[config.mk]
export PLATFORM = ihp-sg13g2
export DESIGN_NAME = arb_client_driver
export DESIGN_NICKNAME = d
export VERILOG_FILES = /design/src/rtl/arb_client_driver.sv
export SDC_FILE = /design/constraint.sdc
export NUM_CORES = 1
export LEC_CHECK = 0
export BUFFER_PORTS_ARGS = -buffer_cell sg13g2_buf_2
export CORE_MARGIN = 17
export CORE_UTILIZATION = 30
export CTS_BUF_LIST = sg13g2_buf_2 sg13g2_buf_4 sg13g2_buf_8
export CTS_CLUSTER_SIZE = 5
export DETAILED_ROUTE_END_ITERATION = 12
export GPL_ROUTABILITY_DRIVEN = 0
export HOLD_SLACK_MARGIN = 0.03
export PLACE_DENSITY = 0.56
export SLEW_MARGIN = 10
export SYNTH_ARGS = -nofsm -noshare
export SYNTH_HDL_FRONTEND = slang
export SYNTH_SLANG_ARGS = --single-unit
[constraint.sdc]
create_clock -name clk -period 1.1 [get_ports clk]
set_input_delay 0.11 -clock clk [delete_from_list [all_inputs] [get_ports clk]]
set_output_delay 0.11 -clock clk [all_outputs]
set_load 0.02 [all_outputs]
[src/rtl/arb_client_driver.sv]
`default_nettype none
// ============================================================================
// Module      : arb_client_driver
// Description : Requester-side driver for the arbiter with on-the-fly checks
//               of the grant-side protocol.
// Revision    : 1.0 - initial release
// ============================================================================
module arb_client_driver #(
    parameter int PORTS   = 4,
    parameter int LEN_W   = 8,
    parameter int TIMEOUT = 256,
    parameter int TO_W    = 16
) (
    input  logic                     clk,
    input  logic                     rst,
    input  logic [PORTS-1:0]         cmd_valid,
    output logic [PORTS-1:0]         cmd_ready,
    input  logic [PORTS*LEN_W-1:0]   cmd_len,
    output logic [PORTS-1:0]         request,
    output logic [PORTS-1:0]         acknowledge,
    input  logic [PORTS-1:0]         grant,
    input  logic                     grant_valid,
    input  logic [$clog2(PORTS)-1:0] grant_encoded,
    output logic [PORTS-1:0]         done,
    output logic [PORTS-1:0]         timeout_err,
    output logic                     proto_err
);

    localparam logic [1:0]       c_ST_IDLE = 2'd0;
    localparam logic [1:0]       c_ST_REQ  = 2'd1;
    localparam logic [1:0]       c_ST_BUSY = 2'd2;
    localparam logic [1:0]       c_ST_ACK  = 2'd3;
    localparam logic             c_TO_EN   = (TIMEOUT != 0);
    localparam logic [TO_W-1:0]  c_TO_LAST = TO_W'(TIMEOUT - 1);
    localparam logic [PORTS-1:0] c_ONE     = PORTS'(1);

    logic [PORTS-1:0] w_orphan_grant;
    logic [PORTS-1:0] w_busy_drop;

    generate
        for (genvar gi = 0; gi < PORTS; gi++) begin : g_port
            logic [1:0]       r_state;
            logic [1:0]       w_state_nxt;
            logic [LEN_W-1:0] r_len;
            logic [LEN_W-1:0] r_hold;
            logic [TO_W-1:0]  r_wait;
            logic             r_req;
            logic             r_req_prev;
            logic             r_ack;
            logic             r_to;

            always_comb begin
                w_state_nxt = r_state;
                case (r_state)
                    c_ST_IDLE: if (cmd_valid[gi])   w_state_nxt = c_ST_REQ;
                    c_ST_REQ:  if (grant[gi])       w_state_nxt = c_ST_BUSY;
                    c_ST_BUSY: if (r_hold == '0)    w_state_nxt = c_ST_ACK;
                    c_ST_ACK:                       w_state_nxt = c_ST_IDLE;
                    default:                        w_state_nxt = c_ST_IDLE;
                endcase
            end

            always_ff @(posedge clk or negedge rst) begin
                if (!rst) begin
                    r_state    <= c_ST_IDLE;
                    r_len      <= '0;
                    r_hold     <= '0;
                    r_wait     <= '0;
                    r_req      <= 1'b0;
                    r_req_prev <= 1'b0;
                    r_ack      <= 1'b0;
                    r_to       <= 1'b0;
                end else begin
                    r_state    <= w_state_nxt;
                    r_req_prev <= r_req;
                    // Outputs are registered from the next state so they line up with it.
                    r_req      <= (w_state_nxt == c_ST_REQ) || (w_state_nxt == c_ST_BUSY);
                    r_ack      <= (w_state_nxt == c_ST_ACK);
                    if (r_state == c_ST_IDLE && cmd_valid[gi]) begin
                        r_len  <= cmd_len[gi*LEN_W +: LEN_W];
                        r_wait <= '0;
                    end
                    if (r_state == c_ST_REQ) begin
                        if (r_wait != '1) r_wait <= r_wait + 1'b1;
                        // A grant in the same cycle does not suppress the timeout flag.
                        if (c_TO_EN && r_wait == c_TO_LAST) r_to <= 1'b1;
                        if (grant[gi]) r_hold <= r_len;
                    end
                    if (r_state == c_ST_BUSY && r_hold != '0) r_hold <= r_hold - 1'b1;
                end
            end

            assign cmd_ready[gi]      = (r_state == c_ST_IDLE);
            assign request[gi]        = r_req;
            assign acknowledge[gi]    = r_ack;
            assign done[gi]           = r_ack;
            assign timeout_err[gi]    = r_to;
            // Grant may trail the request drop by one cycle before it counts as orphaned.
            assign w_orphan_grant[gi] = grant[gi] & ~r_req & ~r_req_prev;
            assign w_busy_drop[gi]    = (r_state == c_ST_BUSY) & ~grant[gi];
        end
    endgenerate

    logic w_multi_hot;
    logic w_valid_bad;
    logic w_enc_bad;
    logic w_err;
    logic r_proto_err;

    assign w_multi_hot = |(grant & (grant - c_ONE));
    assign w_valid_bad = grant_valid != (|grant);
    assign w_enc_bad   = grant_valid && (grant != (c_ONE << grant_encoded));
    assign w_err       = w_multi_hot | w_valid_bad | w_enc_bad |
                         (|w_orphan_grant) | (|w_busy_drop);

    always_ff @(posedge clk or negedge rst) begin
        if (!rst) r_proto_err <= 1'b0;
        else      r_proto_err <= r_proto_err | w_err;
    end

    assign proto_err = r_proto_err;

endmodule
`default_nettype wire

==> results of run 1 <==
## sequential cells by signal, indices dropped and copies added, names as in the netlist
signal,count
g_port.r_ack,4
g_port.r_hold,32
g_port.r_len,32
g_port.r_req,4
g_port.r_req_prev,4
g_port.r_state,8
g_port.r_to,4
g_port.r_wait,64
proto_err,1
## cells in the final DEF, fill, tap and decap left out, types with 18 or more instances in the layout
cell | netlist | layout
a21oi_1 | 67 | 56
a221oi_1 | 21 | 21
a22oi_1 | 18 | 18
and2_1 | 23 | 22
buf_1 | 40 | 149
buf_2 | 21 | 97
buf_8 | 0 | 56
dfrbpq_1 | 153 | 140
dlygate4sd3_1 | 0 | 34
inv_1 | 36 | 43
mux2_1 | 37 | 37
nand2_1 | 57 | 55
nand2b_1 | 29 | 27
nand3_1 | 45 | 45
nand4_1 | 23 | 23
nor2_1 | 50 | 45
nor3_1 | 36 | 31
nor4_1 | 25 | 20
o21ai_1 | 63 | 63
## cell type report
cell class                      count  area (um^2)  area share (%)
Clock inverter                      7         38.1           0.214
Clock buffer                       50         1160            6.56
Timing Repair Buffer              292         2760            15.5
Inverter                           36          196            1.10
Sequential cell                   153         7520            42.3
Multi-Input combinational cell    577         6090            34.3
## worst min-delay path by stage
stage	depth (start not counted)	start	endpoint	slack [ps]
after floorplan	1	cmd_valid[0]	g_port[0].r_wait[5]	190
after global placement	0	g_port[2].r_req	g_port[2].r_req_prev	210
after detailed placement	0	g_port[2].r_req	g_port[2].r_req_prev	210
after CTS	3	cmd_valid[3]	g_port[3].r_req	60
after global routing	3	cmd_valid[3]	g_port[3].r_req	60
final	3	cmd_valid[3]	g_port[3].r_req	80
## cell families after synthesis
logic type / count (synthesis) / synth area share [%]
DFF: 153 / 53.1
buffers and inverters: 101 / 5.20
and+or+nand+nor: 362 / 24.2
muxes: 37 / 4.75
AOI/OAI and AO/OA: 173 / 12.3
xor gates and xnor gates: 5 / 0.514
## worst max-delay path, delay by kind of cell, from the launching register on
kind,cells,cell delay [ps]
simple gates,3,480
buf+inv,1,140
compound gates,1,170
flops,1,190
## where the power goes
group          internal (W)  switching, W
Sequential          0.00985      0.000786
Clock               0.00329       0.00176
Combinational       0.00217       0.00237
## per-layer routing
layer / GRT usage [%] / vias up / wire [um]
Metal3: 9.70 / 99 / 12500
Metal5: 0 / - / 0
Metal4: 0 / 0 / 473
Metal1: - / 3652 / -
Metal2: 14.4 / 3195 / 15400
## what timing repair did
item / CTS / global route
hold buffers: 34 / 0
endpoints found under the hold margin: 36 / 0
gates resized for setup: 3 / 66
cloned: 0 / 0
pin swaps: 3 / 24
endpoints found under the setup margin: 4 / 94
setup buffers: 2 / 17
## stage by stage
step	instance area (um^2)	hold slack, ps	setup TNS, ps
after CTS	17400	57.7	0
after global routing	17800	63.4	-1330
after detailed placement	15600	212	-4.96
final	17800	75.7	-36.9
after global placement	15600	211	0
after floorplan	14100	191	0
==> metrics, run 1 <==
Cell Count, Final, Fillers Out=around 1100; Synth Cell Area=14100 um^2; clock-pin slew of the registers on the worst-case setup and hold paths=30 ps; port bufs=65; power per cell area=1140 nW/um^2; max-slew violations=0; endpoint class of the critical path=register; leakage power total=between 1500 and 2000 nW; relative slew slack=89.6%; crit path to=g_port[0].r_wait[14]; Seq/Total Area, Yosys=53.1%; All-Layer GR Usage=just under 6%; Util after Layout=38.8%; Setup WS pre-CTS=-4.96 ps; WL final=between 20 and 30 mm; flop2flop setup slack=-20 ps; critical path cell sequence=nand4_1, buf_2, nor4_2, nand4_1, a221oi_1; post-route setup slack=-20.5 ps; root buf cell=buf_8; Area Overhead vs Synth=25.8%; Hold Vio Cnt, Final=0; HPWL after detailed placement=20.7 mm; R2R depth=5; fmax=0.892 GHz; syn avg cell area=17.0 um^2; Die Area=63000 um^2; WL/cell=25.5 um; fill count=roughly 2900; count leader, synth=dfrbpq_1; Initial DRC Count=386; num rows=56; Max Cap Viol=0; starting density of the core=a little under a third; CP Launch Point=g_port[0].r_wait[1]; RSZ-0062 raised after global routing=yes; ys flop type=dfrbpq_1; I/O Pins=66; Distinct cells, synth=32; initial antenna violation count=0; Detailed Routing Iterations Pass 1=4; antenna-violating nets left=0; Setup-failing EPs final=2; first-pass GRT wire length=44.3 mm; Worst path most repeated cell=nand4_1; r2r endpoint=g_port[0].r_wait[14]; TritonCTS clock tree=built; Setup CP Type=register to register; Synthesis Warnings=1; Peak VDD IR=11.0 mV; Floorplan Core Area=45800 um^2; Post-synth top cells=dfrbpq_1, a21oi_1, o21ai_1; vias in the first global route=a little over 7000; Clock Latency Late Sink=300 ps; Least-Margin Pin Slew=261 ps; Synthesized Nets=876; Via Count=6946; FF-to-FF Start=g_port[0].r_wait[1]; drt drc=0; crit-path max cell delay=200 ps; grt ovf=0; H-tree Lvls=5; nets=1154; Die H=251 um; slowest stage cell, crit path=nand4_1; failing checks=max-fanout violations, negative setup slack; Horiz. Die Dim=251 um; CTS Buffer Depth=3; Well Taps=0; total power=0.0202 W; CP Launch Type=register; max-fanout violation count=1; area share of the largest cell type after synthesis=53.1%; Data arrival, critical path=around 1300 ps; final worst path period share=102%; Mapped Cells=831; Placed Instances=between 1000 and 1500; Via density=6.23; crit path max fanout=6; time the worst path needs with I/O delays and setup=between 1000 and 1500 ps; worst hold path type=input port to register; Synth Register Bits=approximately 150; largest net degree at the start of global routing=17; share of cells above drive strength 1=just under 20%; CTS Buf Count=49; Num Clock Sinks=around 150; final clock skew=slightly below 7 ps; area leader, netlist=dfrbpq_1; synth top area cells=dfrbpq_1, mux2_1, a21oi_1, o21ai_1, nand2_1; n_diodes=0; data required time of the worst path=1260 ps; status=finished with violations
(Power assumes the default switching activity.)
==> run 2: changes to the inputs <==
--- a/config.mk
+++ b/config.mk
@@ -14,5 +14,5 @@
 export GPL_ROUTABILITY_DRIVEN = 0
 export HOLD_SLACK_MARGIN = 0.03
-export PLACE_DENSITY = 0.56
+export PLACE_DENSITY_LB_ADDON = 0.05
 export SLEW_MARGIN = 10
 export SYNTH_ARGS = -nofsm -noshare
==> constraint.sdc (replaced) <==
create_clock -name clk -period 1.1 [get_ports clk]
set_input_delay 0.22 -clock clk [delete_from_list [all_inputs] [get_ports clk]]
set_output_delay 0.22 -clock clk [all_outputs]
set_load 0.02 [all_outputs]
==> run 2 against run 1 <==
  * The flow finishes with violations (max-fanout violations)
  * Largest cell class unchanged
  * Critical endpoint is now g_port[3].r_wait[6]
  * Design area is 1.8% lower
  * Setup slack improved by 22 ps
  * Clock skew fell by 1.9 ps
  * Largest power group unchanged
  * Global-route usage rose by 0.26 points
  * First-iteration DRC count is 26% lower
  * Via count decreased by 0.79%
  * Register-to-register slack gained 20 ps
  * Flip-flop and latch count did not move
==> metrics, run 2 (synthesis gave the netlist of run 1 again) <==
placed cell areas=15700 um^2 (+0.68%); Num Clock Sinks=153 (unchanged); Setup CP Type=register to register; Largest regs=g_port.r_wait: 64 flops, g_port.r_hold: 32 flops, g_port.r_len: 32 flops; first-pass GRT wire length=46.2 mm (+4.4%); Well Taps=0 (unchanged); failing checks=max-fanout violations; relative slew slack=89.2% (-0.39 points); setup TNS=0 ps (+36.9 ps); WHS Endpoint=g_port[1].r_len[4]; CTS Buf Count=49 (unchanged); antenna-violating nets left=0 (unchanged); nets=1134 (-1.7%); Via Count=6891 (-0.79%); H-tree Lvls=5 (unchanged); hold path start=cmd_len[12]; FF-to-FF Start=g_port[3].r_wait[8]; power per cell area=1160 nW/um^2 (+2.1%); Peak VDD IR=16.8 mV (+53%); Final Cell Area=17500 um^2 (-1.8%); Horiz. Die Dim=251 um (unchanged); grt ovf=0 (unchanged); commonest non-fill, non-tap cell in the layout=buf_1; leakage power total=1850 nW (-0.20%); Area Overhead vs Synth=23.6%; Floorplan Core Area=45800 um^2 (unchanged); All-Layer GR Usage=6.16% (+0.26 points); I/O Pins=66 (unchanged); data required time of the worst path=1280 ps (+20 ps); Die H=251 um (unchanged); area of the multi-input gates=6190 um^2 (+1.5%); R2R depth=5 (unchanged); most used cells in the layout excluding fill and tap cells=buf_1, dfrbpq_1, buf_2; flop2flop setup slack=2 ps (+20 ps); Initial DRC Count=284 (-26%); initial antenna violation count=0 (unchanged); Biggest register=g_port.r_wait; routed length on Metal3=12.9 mm (+3.0%); final worst path period share=99.8% (-2.0 points); HPWL after detailed placement=22.0 mm (+6.1%); largest net degree at the start of global routing=17 (unchanged); num rows=56 (unchanged); Data arrival, critical path=1270 ps (about the same); Reg area=7510 um^2 (about the same); drt drc=0 (unchanged); TritonCTS clock tree=built; WL/cell=26.8 um (+5.4%); Hold Path Depth=3 (unchanged); WL final=29.4 mm (+3.4%); RSZ-0062 raised after global routing=yes; port bufs=65 (unchanged); crit path max fanout=4 (-2); Setup-failing EPs final=0 (-2); Die Area=63000 um^2 (unchanged); Least-Margin Pin Slew=271 ps (+9.83 ps); max-slew violations=0 (unchanged); endpoint class of the critical path=register; r2r endpoint=g_port[3].r_wait[6]; time the worst path needs with I/O delays and setup=1100 ps (-22.5 ps); share of cells above drive strength 1=22.4% (+3.0 points); status=finished with violations; Metal4 Wirelength=305 um (-36%); Max Cap Viol=0 (unchanged); worst hold path type=input port to register; fmax=0.911 GHz (+2.0%); vias in the first global route=7156 (-0.33%); max reg flops=64 (unchanged); n_diodes=0 (unchanged); Detailed Routing Iterations Pass 1=4 (unchanged); clock-pin slew of the registers on the worst-case setup and hold paths=30 ps (about the same); final clock skew=4.94 ps (-1.93 ps); max-fanout violation count=1 (unchanged); Clock Latency Late Sink=300 ps (about the same); wl on Metal2=16.2 mm (+4.9%); CP Launch Type=register; fill count=2947 (+3.3%); root buf cell=buf_8; Hold Vio Cnt, Final=0 (unchanged); Via density=6.30 (+1.1%); starting density of the core=30.8% (unchanged); CTS Buffer Depth=3 (unchanged)
## run 2: cell types whose count changed in the layout (fill, tap and decap cells not counted), moves of 2 or more
| cell | change |
|---|---|
| a21oi_2 | +5 |
| nor2b_2 | +6 |
| buf_4 | +2 |
| nor4_2 | +3 |
| dlygate4sd3_1 | -34 |
| dfrbpq_2 | -3 |
| nor4_1 | -3 |
| buf_2 | +13 |
| dfrbpq_1 | +3 |
| nor2b_1 | -6 |
| a21oi_1 | -5 |
| buf_1 | -3 |
## run 2: metal layers
layer   share of wire [%]  track usage (%)
Metal5                  0                0
Metal4                1.0                0
Metal3                 44             10.1
Metal2                 55             15.0
## run 2: power breakdown
group	internal (W)	switching, W
Clock	0.00328	0.00177
Combinational	0.00219	0.00236
Sequential	0.00985	0.000843
Total	0.0153	0.00498
## run 2: area by class of cell
type / count / area share [%]
clock buffer: 49 / 6.62
clock inverter: 7 / 0.218
inverter: 36 / 1.12
multi-input combinational: 577 / 35.4
sequential: 153 / 43.1
timing repair buffer: 272 / 13.5
## run 2: per-stage QoR
step | std cells | power (W) | utilization [%] | setup WS (ps) | hold WS (ps)
3_3_place_gp | 1014 | 0.0150 | 34.2 | 0.355 | 224
3_5_place_dp | 1014 | 0.0151 | 34.2 | -21.7 | 227
6_report | 1094 | 0.0203 | 38.1 | 1.95 | 85.3
5_1_grt | 1094 | 0.0214 | 38.1 | -73.3 | 71.1
4_1_cts | 1075 | 0.0202 | 36.9 | -0.148 | 57.8
2_1_floorplan | 831 | 0.0134 | - | 0.505 | 199
## run 2: how the worst max path moves through the flow
stage | start | end | slack (ps)
after CTS | g_port[2].r_wait[6] | g_port[2].r_wait[14] | -0.1
after global placement | g_port[3].r_state[1] | g_port[3].r_wait[11] | 0.4
after floorplan | g_port[1].r_wait[0] | g_port[1].r_wait[4] | 0.5
final | g_port[3].r_wait[8] | g_port[3].r_wait[6] | 2
after global routing | g_port[2].r_wait[3] | g_port[2].r_wait[13] | -70
after detailed placement | g_port[2].r_wait[4] | g_port[2].r_wait[9] | -20
## run 2: critical path, stage by stage, from the launching register on
cell      delay (ps)
dfrbpq_1         180
and4_1           180
nand4_1          120
or4_1            300
buf_8            120
a21oi_2           70
## run 2: repair_timing
| item | CTS | global route |
|---|---|---|
| pin swaps | 4 | 39 |
| gates resized for setup | 1 | 81 |
| hold endpoints to repair | 0 | 0 |
| setup endpoints to repair | 5 | 92 |
| setup buffers | 5 | 21 |
| hold buffers | 0 | 0 |
==> run 3: changes to the inputs <==
Settings changed: BUFFER_PORTS_ARGS -buffer_cell sg13g2_buf_2 to not set, DONT_BUFFER_PORTS set to 1.
==> run 3 against run 2 <==
  * The flow still finishes with violations (max-fanout violations)
  * Non-clock buffer count decreased by 59
  * Combinational power down 2%
  * Flip-flop and latch count did not move
  * Sequential power about the same
  * Clock-buffer cell count unchanged
  * First-iteration DRC count decreased by 8.1%
  * Via count down 3.3%
  * Register-to-register slack gained 30 ps
  * Clock skew is essentially flat
  * Worst hold slack worse by 49 ps
  * Fmax increased by 2.5%
  * Power fell by 0.18%
  * Critical endpoint is now g_port[3].r_wait[3]
  * Largest power group unchanged
==> metrics, run 3 (synthesis gave the netlist of run 1 again) <==
Area Overhead vs Synth=21.9%; crit-path max cell delay=280 ps (-20 ps); FF-to-FF Start=g_port[3].r_wait[11]; CTS Buffer Depth=3 (unchanged); leakage power total=1890 nW (+1.9%); drt drc=0 (unchanged); RSZ-0062 raised after global routing=yes; Final Cell Area=17200 um^2 (-1.4%); Die H=251 um (unchanged); max-fanout violation count=1 (unchanged); Max Cap Viol=0 (unchanged); fill count=2871 (-2.6%); H-tree Lvls=5 (unchanged); final clock skew=5.16 ps (+0.216 ps); crit path max fanout=6 (+2); flop2flop setup slack=30 ps (+30 ps); Logic pwr share=21.9% (-0.5 points); Via density=6.44 (+2.3%); max reg flops=64 (unchanged); final worst path period share=97.4% (-2.5 points); critical path cell sequence=and4_1, nand4_1, or4_1, buf_8, a21oi_2; Data arrival, critical path=1250 ps (-20 ps); slowest stage cell, crit path=or4_1; power share of the clock group=25.2% (+0.3 points); Biggest register=g_port.r_wait; n_diodes=0 (unchanged); Flop pwr share=52.9% (+0.2 points); CP delay by family, top=simple AND/OR/NAND/NOR gates; WL final=28.9 mm (-1.7%); share of cells above drive strength 1=16.2% (-6.2 points); relative slew slack=90.1% (+0.86 points); placed cell areas=14800 um^2 (-5.6%); Num Clock Sinks=153 (unchanged); TritonCTS clock tree=built; grt ovf=0 (unchanged); internal power=0.0153 W (+0.14%); starting density of the core=30.8% (unchanged); CP Launch Type=register; Setup CP Type=register to register; num rows=56 (unchanged); commonest non-fill, non-tap cell in the layout=dfrbpq_1; port bufs=0 (-100%); most used cells in the layout excluding fill and tap cells=dfrbpq_1, buf_1, o21ai_1; WL/cell=27.9 um (+4.0%); worst hold path type=input port to asynchronous set/reset pin; antenna-violating nets left=0 (unchanged); Peak VDD IR=11.7 mV (-30%); endpoint class of the critical path=register; Largest regs=g_port.r_wait: 64 flops, g_port.r_hold: 32 flops, g_port.r_len: 32 flops; vias in the first global route=7070 (-1.2%); Hold Vio Cnt, Final=0 (unchanged); fmax=0.934 GHz (+2.5%); initial antenna violation count=0 (unchanged); HPWL after detailed placement=19.8 mm (-9.8%); R2R depth=5 (unchanged); Clock Latency Late Sink=300 ps (about the same); status=finished with violations; total power=0.0202 W (-0.18%); r2r endpoint=g_port[3].r_wait[3]; Via Count=6667 (-3.3%); Setup-failing EPs final=0 (unchanged); Crit. path cell count=5 (unchanged); failing checks=max-fanout violations; first-pass GRT wire length=45.2 mm (-2.3%); root buf cell=buf_8; crit path to=g_port[3].r_wait[3]; Sw Share=24.3% (-0.24 points); Cell Count, Final, Fillers Out=1035 (-5.4%); power per cell area=1180 nW/um^2 (+1.2%); I/O Pins=66 (unchanged); setup TNS=0 ps (unchanged); Sw Pwr=0.00492 W (-1.2%); CP Launch Point=g_port[3].r_wait[11]; largest net degree at the start of global routing=154 (+137); Buf/Inv on CP=1 (unchanged); Detailed Routing Iterations Pass 1=4 (unchanged); Initial DRC Count=261 (-8.1%); Least-Margin Pin Slew=249 ps (-21.4 ps); Floorplan Core Area=45800 um^2 (unchanged); time the worst path needs with I/O delays and setup=1070 ps (-27.0 ps); Horiz. Die Dim=251 um (unchanged); Util after Layout=37.6% (-0.53 points); Placed Instances=916 (-9.7%); max-slew violations=0 (unchanged); data required time of the worst path=1280 ps (about the same); Die Area=63000 um^2 (unchanged); clock-pin slew of the registers on the worst-case setup and hold paths=30 ps (about the same); nets=1075 (-5.2%); Well Taps=0 (unchanged); All-Layer GR Usage=6.06% (-0.11 points); CTS Buf Count=49 (unchanged)
## run 3: changes by cell type in the layout (fill, tap and decap cells not counted), moves of 2 or more
cell	delta
a21oi_1	+2
a21oi_2	-2
buf_1	-18
buf_2	-77
dfrbpq_1	-6
dfrbpq_2	+6
dlygate4sd3_1	+35
nand2_1	+2
nand2_2	-2
nor2b_1	+5
nor2b_2	-5
## run 3: metal layers
| metal | up-vias | global-route usage, % | routed length, um |
|---|---|---|---|
| Metal5 | - | 0 | 0 |
| Metal4 | 0 | 0.00688 | 362 |
| Metal3 | 68 | 10.2 | 13000 |
| Metal2 | 3103 | 14.4 | 15500 |
| Metal1 | 3496 | - | - |
## run 3: through the flow
step	setup WS, ps	hold slack (ps)
2_1_floorplan	0.505	199
3_3_place_gp	-26.6	280
3_5_place_dp	-44.0	279
4_1_cts	0.124	31.3
5_1_grt	-72.5	32.4
6_report	28.9	35.9
## run 3: worst min path at each step
stage	start	end	slack (ps)	depth (start not counted)
2_1_floorplan	g_port[0].r_req	g_port[0].r_req_prev	200	0
3_3_place_gp	g_port[0].r_req	g_port[0].r_req_prev	280	0
3_5_place_dp	g_port[3].r_len[7]	g_port[3].r_hold[7]	280	2
4_1_cts	cmd_len[25]	g_port[3].r_len[1]	30	1
5_1_grt	cmd_valid[3]	g_port[3].r_req	30	2
6_report	rst	g_port[0].r_hold[3]	40	0
## run 3: power groups by stage
| stage | Clock (W) | Sequential (W) | Combinational (W) |
|---|---|---|---|
| 2_1_floorplan | 0 | 0.0104 | 0.00305 |
| 3_3_place_gp | 0 | 0.0107 | 0.00409 |
| 3_5_place_dp | 0 | 0.0107 | 0.00410 |
| 4_1_cts | 0.00522 | 0.0107 | 0.00430 |
| 5_1_grt | 0.00546 | 0.0109 | 0.00499 |
| 6_report | 0.00510 | 0.0107 | 0.00444 |
## run 3: timing repair
item	4_1_cts	5_1_grt
setup buffers	5	24
setup endpoints to repair	13	84
hold endpoints to repair	33	5
gates resized for setup	9	79
pin swaps	1	33
hold buffers	31	4
## run 3: layout make-up
type                       instances  area (um^2)  area share, %
sequential                       153         7520           43.7
multi-input combinational        577         6170           35.8
timing repair buffer             213         2130           12.4
clock buffer                      49         1160           6.72
inverter                          36          196           1.14
clock inverter                     7         38.1          0.221
